[src/rtl/skid_pipe_pkg.sv]
// Shared types and helpers for skid_pipeline and its stages.
package skid_pipe_pkg;

  typedef enum logic [1:0] {ST_EMPTY, ST_BUSY, ST_FULL} skid_state_t;

  function automatic int unsigned cnt_width(input int unsigned stages);
    return $clog2(2 * stages + 1);
  endfunction

endpackage

[src/rtl/skid_pipeline_stage.sv]
// One two-entry skid stage: main/skid registers, registered valid and ready.
// Optional SKID_PIPE_FLUSH_EN adds a synchronous clear input.
module skid_stage
  import skid_pipe_pkg::*;
#(
  parameter int unsigned DATA_WIDTH = 32
) (
  input  logic                  clk,
  input  logic                  rst_n,
`ifdef SKID_PIPE_FLUSH_EN
  input  logic                  i_flush,
`endif
  input  logic                  i_valid,
  output logic                  o_ready,
  input  logic [DATA_WIDTH-1:0] i_data,
  output logic                  o_valid,
  input  logic                  i_ready,
  output logic [DATA_WIDTH-1:0] o_data
);

  skid_state_t           r_state;
  skid_state_t           w_state_d;
  logic                  r_valid;
  logic                  r_ready;
  logic [DATA_WIDTH-1:0] r_main;
  logic [DATA_WIDTH-1:0] r_skid;
  logic                  w_push;
  logic                  w_pop;
  logic                  w_clr;

`ifdef SKID_PIPE_FLUSH_EN
  assign w_clr = i_flush;
`else
  assign w_clr = 1'b0;
`endif

  assign w_push = i_valid & r_ready & ~w_clr;
  assign w_pop  = r_valid & i_ready & ~w_clr;

  always_comb begin
    w_state_d = r_state;
    if (w_clr) begin
      w_state_d = ST_EMPTY;
    end else begin
      unique case (r_state)
        ST_EMPTY: if (w_push) w_state_d = ST_BUSY;
        ST_BUSY: begin
          if (w_push && !w_pop)      w_state_d = ST_FULL;
          else if (w_pop && !w_push) w_state_d = ST_EMPTY;
        end
        ST_FULL: if (w_pop) w_state_d = ST_BUSY;
        default: w_state_d = ST_EMPTY;
      endcase
    end
  end

  // valid/ready are registered from the next state so neither path is combinational.
  always_ff @(posedge clk or negedge rst_n) begin
    if (!rst_n) begin
      r_state <= ST_EMPTY;
      r_valid <= 1'b0;
      r_ready <= 1'b1;
      r_main  <= '0;
      r_skid  <= '0;
    end else begin
      r_state <= w_state_d;
      r_valid <= (w_state_d != ST_EMPTY);
      r_ready <= (w_state_d != ST_FULL);
      case (r_state)
        ST_EMPTY: if (w_push) r_main <= i_data;
        ST_BUSY: begin
          if (w_push && w_pop) r_main <= i_data;
          else if (w_push)     r_skid <= i_data;
        end
        ST_FULL: if (w_pop) r_main <= r_skid;
        default: ;
      endcase
    end
  end

  assign o_ready = r_ready;
  assign o_valid = r_valid;
  assign o_data  = r_main;

endmodule

[src/rtl/skid_pipeline.sv]
// Cascade of STAGES skid stages with a registered beat-occupancy counter.
// Optional SKID_PIPE_FLUSH_EN adds a flush input that empties every stage.
module skid_pipeline
  import skid_pipe_pkg::*;
#(
  parameter int unsigned DATA_WIDTH = 32,
  parameter int unsigned STAGES     = 2
) (
  input  logic                          clk,
  input  logic                          rst_n,
`ifdef SKID_PIPE_FLUSH_EN
  input  logic                          flush,
`endif
  input  logic                          in_valid,
  output logic                          in_ready,
  input  logic [DATA_WIDTH-1:0]         in_data,
  output logic                          out_valid,
  input  logic                          out_ready,
  output logic [DATA_WIDTH-1:0]         out_data,
  output logic [cnt_width(STAGES)-1:0]  occupancy
);

  localparam int unsigned CntW = cnt_width(STAGES);

  logic [STAGES:0]       w_valid;
  logic [STAGES:0]       w_ready;
  logic [DATA_WIDTH-1:0] w_data [STAGES+1];
  logic                  w_acc;
  logic                  w_emit;
  logic                  w_clr;
  logic [CntW-1:0]       r_occ;

`ifdef SKID_PIPE_FLUSH_EN
  assign w_clr = flush;
`else
  assign w_clr = 1'b0;
`endif

  assign w_valid[0]      = in_valid;
  assign w_data[0]       = in_data;
  assign w_ready[STAGES] = out_ready;

  for (genvar gi = 0; gi < STAGES; gi++) begin : g_stage
    skid_stage #(
      .DATA_WIDTH(DATA_WIDTH)
    ) u_stage (
      .clk     (clk),
      .rst_n   (rst_n),
`ifdef SKID_PIPE_FLUSH_EN
      .i_flush (flush),
`endif
      .i_valid (w_valid[gi]),
      .o_ready (w_ready[gi]),
      .i_data  (w_data[gi]),
      .o_valid (w_valid[gi+1]),
      .i_ready (w_ready[gi+1]),
      .o_data  (w_data[gi+1])
    );
  end

  // Flush masks the handshakes in the same cycle it is asserted.
  assign in_ready  = w_ready[0] & ~w_clr;
  assign out_valid = w_valid[STAGES] & ~w_clr;
  assign out_data  = w_data[STAGES];

  assign w_acc  = in_valid & in_ready;
  assign w_emit = out_valid & out_ready;

  always_ff @(posedge clk or negedge rst_n) begin
    if (!rst_n) begin
      r_occ <= '0;
    end else if (w_clr) begin
      r_occ <= '0;
    end else begin
      r_occ <= r_occ + CntW'(w_acc) - CntW'(w_emit);
    end
  end

  assign occupancy = r_occ;

endmodule
[config.mk]
export PLATFORM = asap7
export DESIGN_NAME = skid_pipeline
export DESIGN_NICKNAME = d
export VERILOG_FILES = /design/src/rtl/skid_pipe_pkg.sv /design/src/rtl/skid_pipeline_stage.sv /design/src/rtl/skid_pipeline.sv
export SDC_FILE = /design/constraint.sdc
export NUM_CORES = 1
export LEC_CHECK = 0
export BUFFER_PORTS_ARGS = -buffer_cell BUFx2_ASAP7_75t_R
export CELL_PAD_IN_SITES_DETAIL_PLACEMENT = 0
export CELL_PAD_IN_SITES_GLOBAL_PLACEMENT = 1
export CORE_ASPECT_RATIO = 1.25
export CORE_UTILIZATION = 44
export CORNER = TC
export CTS_CLUSTER_DIAMETER = 50
export DETAILED_ROUTE_END_ITERATION = 10
export PLACE_DENSITY = 0.86
export SLEW_MARGIN = 20
export SYNTH_ARGS = -nofsm -noshare
export SYNTH_HDL_FRONTEND = slang
export SYNTH_SLANG_ARGS = --single-unit
[constraint.sdc]
# times in ps, capacitances in fF
create_clock -name clk -period 250 [get_ports clk]
set_input_delay 50 -clock clk [delete_from_list [all_inputs] [get_ports clk]]
set_output_delay 50 -clock clk [all_outputs]
set_load 5 [all_outputs]
Word level (Yosys, flattened, before mapping)

Index checks and enable logic that the tools add are counted.

Add/subtract/negate cells: 2
Multipliers: 0
Divide/modulo/power cells: 0
Order comparisons: 0
Eq/ne operators: 12
Shifts and indexed selects: 0
Muxes and demuxes: 18
Bitwise logic cells: 5
Reductions and logical operators: 19

Operators with widths:

| kind                                                                     | number |
|---|---|
| 32-bit two-way mux                                                       | 6 |
| 32-bit case mux with 3 select lines                                      | 2 |
| 2-bit two-way mux                                                        | 8 |
| 2-bit case mux with 3 select lines                                       | 2 |
| 2-bit by 1-bit inequality test with 1-bit output (second input constant) | 4 |
| 2-bit inequality test (second input constant)                            | 4 |
| 4-bit AND reduction                                                      | 2 |
| 1-bit logical AND                                                        | 6 |
| 3-bit AND reduction                                                      | 2 |
| 3-bit nonzero test                                                       | 2 |
| 2-bit by 1-bit equality test with 1-bit output (second input constant)   | 2 |
| 2-bit equality test (second input constant)                              | 2 |
| 2-bit zero test                                                          | 2 |
| 2-bit nonzero test                                                       | 2 |
| 3-bit by 1-bit adder with 3-bit output                                   | 1 |
| 1-bit AND                                                                | 3 |
| 1-bit zero test                                                          | 3 |
| 3-bit by 1-bit subtractor with 3-bit output                              | 1 |
| 1-bit NOT                                                                | 2 |

Flip-flop bits (word level): 139
Bits in latches: 0
Memory bits (writable): 0
ROM bits: 0
Word-level logic and storage cells: 67
Memories kept: 0

Logic depth before layout (Yosys ltp)

Gate-level depths: netlist of the first run.

Depth in word-level cells: 7
Depth in mapped cells: 8

Hierarchy

From an unflattened synthesis of the first run, not the netlist that was laid out.

Cells, all modules: 775
Area, all modules: 110.152 µm²

Modules (own cells, without submodules):

| module                           | instances | cells each | area an instance (µm²) | sequential area each (µm²) |
|---|---|---|---|---|
| skid_stage at g_stage[1].u_stage | 1         | 380        | 53.756                 | 25.777 |
| skid_stage at g_stage[0].u_stage | 1         | 379        | 53.727                 | 25.777 |
| skid_pipeline                    | 1         | 16         | 2.668                  | 1.137 |

Least setup slack after synthesis of the first run

Ideal clock, no wire load.

Kind: flip-flop to flip-flop
Start point: register g_stage[0].u_stage.r_state[1]
End point: register g_stage[0].u_stage.r_main[15]
Setup time: 25.8 ps
Data arrival time: 242.4 ps
Data required time: 224.2 ps
Slack: -18.2 ps
Stages on the path, launching flop included: 8
Clock period less this slack: 268.2 ps
Cell sequence: DFFASRHQNx1 INVx1 NAND2x1 BUFx4 BUFx3 NAND2x1 OA211x2 AOI21x1

Longest elaborated chain between the ends: 3

Ends and longest elaborated chain:

| item                                                                                     | RTL line                  | RTL |
|---|---|---|
| start, declared                                                                          | skid_pipeline_stage.sv:21 | `skid_state_t r_state;` |
| start signal, assigned                                                                   | skid_pipeline_stage.sv:66 | `r_state <= w_state_d;` |
| 2-bit equality test, or another cell as far along                                        | skid_pipeline_stage.sv:69 | `case (r_state)` |
| 2-bit by 1-bit inequality test with 1-bit output (no line), or another cell as far along | n/a                       |  |
| 4-bit AND reduction (no line)                                                            | n/a                       |  |
| end signal, assigned                                                                     | skid_pipeline_stage.sv:70 | `ST_EMPTY: if (w_push) r_main <= i_data;` |
| end signal, assigned                                                                     | skid_pipeline_stage.sv:72 | `if (w_push && w_pop) r_main <= i_data;` |
| end signal, assigned                                                                     | skid_pipeline_stage.sv:75 | `ST_FULL: if (w_pop) r_main <= r_skid;` |
| end, declared                                                                            | skid_pipeline_stage.sv:25 | `logic [DATA_WIDTH-1:0] r_main;` |

Several ways; a longest one is shown, not always the timed one.
A chain may end at the register's enable or synchronous reset.

Worst setup path in the final report of the first run

Start point: register g_stage[1].u_stage.r_valid
End point: register g_stage[1].u_stage.r_skid[8]

Longest elaborated chain between the ends: 4

Ends and longest elaborated chain:

| item                          | RTL line                  | RTL |
|---|---|---|
| start, declared               | skid_pipeline_stage.sv:23 | `logic r_valid;` |
| start signal, assigned        | skid_pipeline_stage.sv:67 | `r_valid <= (w_state_d != ST_EMPTY);` |
| 1-bit AND                     | skid_pipeline_stage.sv:38 | `assign w_pop = r_valid & i_ready & ~w_clr;` |
| 1-bit logical AND             | skid_pipeline_stage.sv:72 |  |
| 1-bit NOT (no line)           | n/a                       |  |
| 3-bit AND reduction (no line) | n/a                       |  |
| end signal, assigned          | skid_pipeline_stage.sv:73 | `else if (w_push) r_skid <= i_data;` |
| end, declared                 | skid_pipeline_stage.sv:26 | `logic [DATA_WIDTH-1:0] r_skid;` |

Every way passes these cells.

==> metrics.txt, run 1 <==
Slew Limit Fails 0; Fmax roughly 3.8 GHz; status finished, violations left; M3 WL roughly 940 um; commonest cells after routing, fill and taps aside 139 x DFFASRHQNx1, 139 x TIEHIx1, 104 x BUFx2, 70 x AO21x1, 67 x NAND2x1; worst skew pair latency ~84 ps; first-pass GRT wire length around 3000 um; crit end category flop; clock skew between 5 and 6 ps; 1st-iter DRT viols 164; clock buffer count from CTS 17; routed length on M4 between 100 and 150 um; measured slew at the worst slew-check pin around 140 ps; hpwl dp approximately 1200 um; Final Setup Violations 81; synthesized area slightly below 100 sq um; failing checks setup timing; yosys warns 1; post-route worst setup slack -12.2 ps; DR WL/cell roughly 1.7 um; vias in the first global route about 6100; # DRC 0; IO buf count slightly above 70; Final Hold Vio Count 0; Worst-path clk slew 17 ps; CTS tree built; Switch Pwr around 1.5 mW; synthesized area per cell between 0.15 and 0.2 sq um; CTS sink cnt between 100 and 150; part of the cycle the worst path needs 1.05; sequential fraction of design power 0.348; top cells by area, synth DFFASRHQNx1 55%, AOI21x1 7.9%, OA211x2 7.7%; Sw Ratio 0.377; type of the tightest min-delay check in2reg; Via density roughly 6.2; Critical Path Max Stage Delay 66 ps; critical path required time between 300 and 400 ps; Detailed Route WL around 1800 um; Die Footprint 283 sq um; CTS root buf BUFx4; core area 217 sq um; Pwr Total 4.06 mW; critical path class reg2reg; vias about 6500; pin count of the biggest net entering global routing 45; Layout Nets between 900 and 1000; largest fanout on the critical path 6; DR pass1 iterations 4; post-synth top area share 0.546; overflow left after global routing 0; slew margin rel. 0.559; PD cells 32300 mW/mm^2; Worst Path Arrival around 330 ps; Yosys cell types 31; Final Core Density 0.579; antenna-violating nets left 0; crit path buf inv count 3; GP Congestion between 0.5 and 0.6; Ant. Diodes 0; Comb power frac 0.495; sequential fraction of the synthesis area 0.546; Post-Syn Instances 619; Routed M2 length between 600 and 700 um; crit path max-delay cell type DFFASRHQNx1; CTS Buffer Depth 2; startpoint class of the critical path flop; Yosys reg bits around 140; Clock power frac 0.157; Max-Cap Viols 0; share of layout cells above drive strength 1 0.357; Top Ports 73; Leak roughly 89 nW; RSZ-0062 raised after global routing yes; Total GRT Usage 0.0824; Synth-to-Final Area Change 30.1%; DIE HEIGHT about 19 um; H-tree levels 4; Cell Int Power approximately 2.5 mW; die width approximately 15 um; row cnt 61; fin crit period between 200 and 300 ps; VDD IR max approximately 0.0082 V; CP delay by family, top simple AND/OR/NAND/NOR gates; Initial Utilization 0.445; Cell Chain, Critical Path INVx4, AND2x6, OR5x2, BUFx3, BUFx6f, AND2x4, AOI21x1; Yosys top cell by area DFFASRHQNx1
## logic make-up (layout without fill, tap and decap cells)
family | count (synthesis) | count (layout) | synth area share
flip-flops | 139 | 139 | 0.546
XOR/XNOR | 5 | 5 | 0.00831
AO/OA/AOI/OAI | 205 | 205 | 0.226
AND/OR/NAND/NOR | 155 | 155 | 0.144
buffers and inverters | 114 | 278 | 0.0746
other | 1 | 139 | 0.000453
## cells in the mapped netlist, drive strengths merged
| cell type | instances |
|---|---|
| AND2 | 35 |
| AND3 | 6 |
| AND4 | 5 |
| AO21 | 70 |
| AO22 | 1 |
| AOI21 | 65 |
| BUF | 41 |
| DFFASRHQN | 139 |
| INV | 73 |
| NAND2 | 67 |
| NOR2 | 37 |
| NOR3 | 1 |
| OA21 | 3 |
| OA211 | 64 |
| OAI21 | 2 |
| OR2 | 1 |
| OR3 | 2 |
| OR5 | 1 |
| TIEHI | 1 |
| XNOR2 | 4 |
| XOR2 | 1 |
## through the flow
step,cell area (sq um),std cells,TNS (ps),setup WS [ps],hold WS [ps]
after floorplan,104,757,-419,-10.3,23.3
after global placement,115,960,-376,-9.45,65.7
after detailed placement,115,960,-605,-13.7,66.5
after CTS,125,1036,-529,-8.47,1.90
after global routing,126,1043,-1068,-20.0,0.460
final,126,1043,-599,-12.2,4.62
## worst paths after layout
path / cells after the start / slack, ps / start / end
max: 7 / -12 / g_stage[1].u_stage.o_valid / g_stage[1].u_stage.r_skid[8]
min: 3 / 5 / in_data[31] / g_stage[0].u_stage.r_skid[31]
min reg2reg: 1 / 61 / g_stage[0].u_stage.o_data[26] / g_stage[1].u_stage.r_skid[26]
min in group asynchronous: 3 / 14 / rst_n / g_stage[0].u_stage.o_data[4]
max in group asynchronous: 4 / 136 / rst_n / g_stage[0].u_stage.o_data[24]
max reg2reg: 7 / -12 / g_stage[1].u_stage.o_valid / g_stage[1].u_stage.r_skid[8]
## metal layers
metal | up-vias | track usage | part of all wire
M1 | 2484 | - | -
M3 | 293 | 0.172 | 0.52
M4 | 65 | 0.0247 | 0.080
M7 | - | 0 | 0
M2 | 3617 | 0.179 | 0.36
M6 | 0 | 0 | 0
M5 | 0 | 0.0280 | 0.037
## area by class of cell
cell class | instances | area (sq um)
multi-input cells | 365 | 38.7
fillers | 1100 | 91.4
flip-flops and latches | 139 | 52.7
tie cells | 139 | 6.08
inverters | 73 | 3.35
clock buffers | 19 | 3.78
repair buffers | 173 | 15.7
well taps | 122 | 3.56
clock inverters | 13 | 1.74
## tightest hold or removal path: stages
cell	delay, ps
BUFx2	15
BUFx2	19
AO21x1	20
## registers in the layout, indices dropped and copies added, names as in the netlist
name / flops
g_stage.u_stage.r_skid: 64
occupancy: 3
g_stage.u_stage.o_data: 64
g_stage.u_stage.o_valid: 2
g_stage.u_stage.r_state: 4
g_stage.u_stage.o_ready: 2
## power by group through the flow
stage | Sequential [mW] | Combinational, mW | Clock [mW]
3_5_place_dp | 1.43 | 1.87 | 0
5_1_grt | 1.43 | 2.11 | 0.666
6_report | 1.41 | 2.01 | 0.639
2_1_floorplan | 1.41 | 1.55 | 0
3_3_place_gp | 1.43 | 1.85 | 0
4_1_cts | 1.41 | 2.00 | 0.644
## what timing repair did
action	CTS	global route
setup buffers	7	8
cloned	4	1
setup endpoints to repair	112	133
hold buffers	33	2
pin swaps	5	2
endpoints found under the hold margin	68	3
gates resized for setup	41	13
Note: power is estimated with default switching activity, not from simulation.
==> run 2: changes to the inputs <==
- CORE_UTILIZATION: 44 -> 40
- PLACE_DENSITY: 0.86 -> 0.8
==> run 2 against run 1 <==
Effect of this change: the run ends with hold timing, setup timing unresolved; sequential power about the same; wire length up 6.1%; non-clock buffer count up 1; largest cell class unchanged.
==> metrics.txt, run 2 (synthesis gave the netlist of run 1 again) <==
PD cells 32200 mW/mm^2 (-0.33%); Final Core Density 0.529 (-0.0495); Fin Hold WS -1.33 ps (-5.96 ps); cell area after layout 126 sq um (+0.66%); CTS root buf BUFx4; Setup crit start g_stage[0].u_stage.o_valid; startpoint class of the critical path flop; Final Setup Violations 110 (+36%); vias in the first global route 5998 (-2.4%); overflow left after global routing 0 (unchanged); part of the cycle the worst path needs 1.05 (-0.00324); core area 239 sq um (+10%); # DRC 0 (unchanged); hpwl dp 1250 um (+2.0%); Worst-path clk slew 16 ps (about the same); pin count of the biggest net entering global routing 47 (+4.4%); Critical Path Max Stage Delay 67 ps (about the same); Worst Path Arrival 338 ps (+12 ps); DR pass1 iterations 4 (unchanged); CTS Buffer Depth 2 (unchanged); Top Ports 73 (unchanged); clock skew 4.86 ps (-0.457 ps); Clock power frac 0.156 (about the same); Routed M2 length 671 um (+4.2%); die width 15.9 um (+4.2%); Max-Cap Viols 0 (unchanged); 1st-iter DRT viols 116 (-29%); dpl cell area 115 sq um (+0.59%); Ant. Diodes 0 (unchanged); routed length on M4 122 um (-15%); GP Congestion 0.536 (+3.7%); number of fill cells 1269 (+15%); CTS sink cnt 139 (unchanged); Total GRT Usage 0.0757 (-0.00666); clock buffer count from CTS 17 (unchanged); crit path max-delay cell type DFFASRHQNx1; M3 WL 1040 um (+11%); Comb power frac 0.496 (about the same); IO buf count 72 (unchanged); post-route worst setup slack -11.4 ps (+0.811 ps); Synth-to-Final Area Change 31.0%; fin crit period 261 ps (-0.811 ps); Fmax 3.83 GHz (+0.31%); vias 6586 (+2.0%); DIE HEIGHT 19.4 um (+4.3%); critical path class reg2reg; CTS tree built; crit end category flop; critical path required time 327 ps (+13 ps); Cell Int Power 2.54 mW (+0.61%); VDD IR max 0.00857 V (+4.7%); Via density 6.27 (+1.2%); measured slew at the worst slew-check pin 135 ps (-6.45 ps); R2R Path Start g_stage[0].u_stage.o_valid; DR WL/cell 1.81 um (+5.3%); Detailed Route WL 1900 um (+6.1%); worst skew pair latency 85 ps (about the same); Layout Nets 946 (+0.21%); Die Footprint 308 sq um (+8.8%); first-pass GRT wire length 2940 um (-1.8%); Sw Ratio 0.375 (-0.00175); failing checks hold timing, setup timing; sequential fraction of design power 0.348 (about the same); status finished, violations left; setup_tns -750 ps (-150 ps); RSZ-0062 raised after global routing yes; Initial Utilization 0.404 (-0.0407); commonest cells after routing, fill and taps aside 139 x DFFASRHQNx1, 139 x TIEHIx1, 106 x BUFx2, 70 x AO21x1, 67 x INVx1; CP delay by family, top simple AND/OR/NAND/NOR gates; H-tree levels 4 (unchanged); slew margin rel. 0.579 (+0.0202); crit path buf inv count 1 (-2); row cnt 64 (+4.9%); antenna-violating nets left 0 (unchanged); Final Hold Vio Count 1 (+1); Switch Pwr 1.53 mW (-0.13%); largest fanout on the critical path 11 (+5); Cell Chain, Critical Path NOR2x2, AND3x1, OR3x2, BUFx6f, OA211x2, AO21x1; Slew Limit Fails 0 (unchanged); Leak 91.2 nW (+3.1%); share of layout cells above drive strength 1 0.358 (about the same); type of the tightest min-delay check in2async
[run 2: cell types whose count changed in the layout (fill, tap and decap cells not counted), moves of 2 or more]
| cell | before | now |
|---|---|---|
| INVx5 | 3 | 0 |
| INVx3 | 2 | 6 |
| BUFx3 | 33 | 27 |
| BUFx6f | 29 | 31 |
| BUFx12f | 1 | 4 |
| BUFx2 | 104 | 106 |
[run 2: final cells by class]
cell class	count	area, sq um	area share
Tie cell	139	6.08	0.0481
Clock inverter	12	1.05	0.00830
Tap cell	128	3.73	0.0295
Inverter	73	3.31	0.0262
Sequential cell	139	52.7	0.417
Timing Repair Buffer	174	16.7	0.132
Clock buffer	20	3.98	0.0315
Multi-Input combinational cell	366	38.9	0.308
[run 2: path summary, 6_finish.rpt]
path	endpoint	slack [ps]	cells past startpoint
setup / recovery	g_stage[1].u_stage.o_data[28]	-11	6
hold / removal	g_stage[1].u_stage.o_data[5]	-1	2
setup reg to reg	g_stage[1].u_stage.o_data[28]	-11	6
hold reg to reg	g_stage[1].u_stage.r_skid[4]	62	1
max in group asynchronous	g_stage[1].u_stage.o_data[22]	151	3
min in group clk	g_stage[0].u_stage.r_skid[0]	5	3
[run 2: per-stage QoR]
step                total power, mW  instances  hold slack [ps]  worst slack (ps)
detailed placement             3.33        963             66.5             -9.42
global route                   4.21       1051            0.528             -17.0
global placement               3.31        963             66.1             -9.43
finish                         4.07       1051            -1.33             -11.4
CTS                            4.02       1036           0.0166             -7.50
floorplan                      2.96        757             23.3             -10.3
[run 2: layer usage]
layer	global-route usage	vias to the layer above	part of all wire
M5	0.0247	0	0.034
M1	-	2490	-
M4	0.0225	63	0.064
M6	0	0	0
M2	0.158	3762	0.35
M7	0	-	0
M3	0.163	271	0.55
[run 2: power by group through the flow]
stage / logic [mW] / clock network (mW) / registers, mW
after floorplan: 1.55 / 0 / 1.41
after global placement: 1.88 / 0 / 1.43
after detailed placement: 1.89 / 0 / 1.44
after CTS: 1.96 / 0.642 / 1.42
after global routing: 2.11 / 0.661 / 1.44
final: 2.02 / 0.634 / 1.42
[run 2: timing repair]
item | in CTS | in global routing
gates cloned | 2 | 8
gates resized for setup | 18 | 29
pin swaps | 1 | 2
endpoints found under the hold margin | 69 | 4
setup buffers | 3 | 3
endpoints found under the setup margin | 121 | 133
hold buffers | 36 | 4
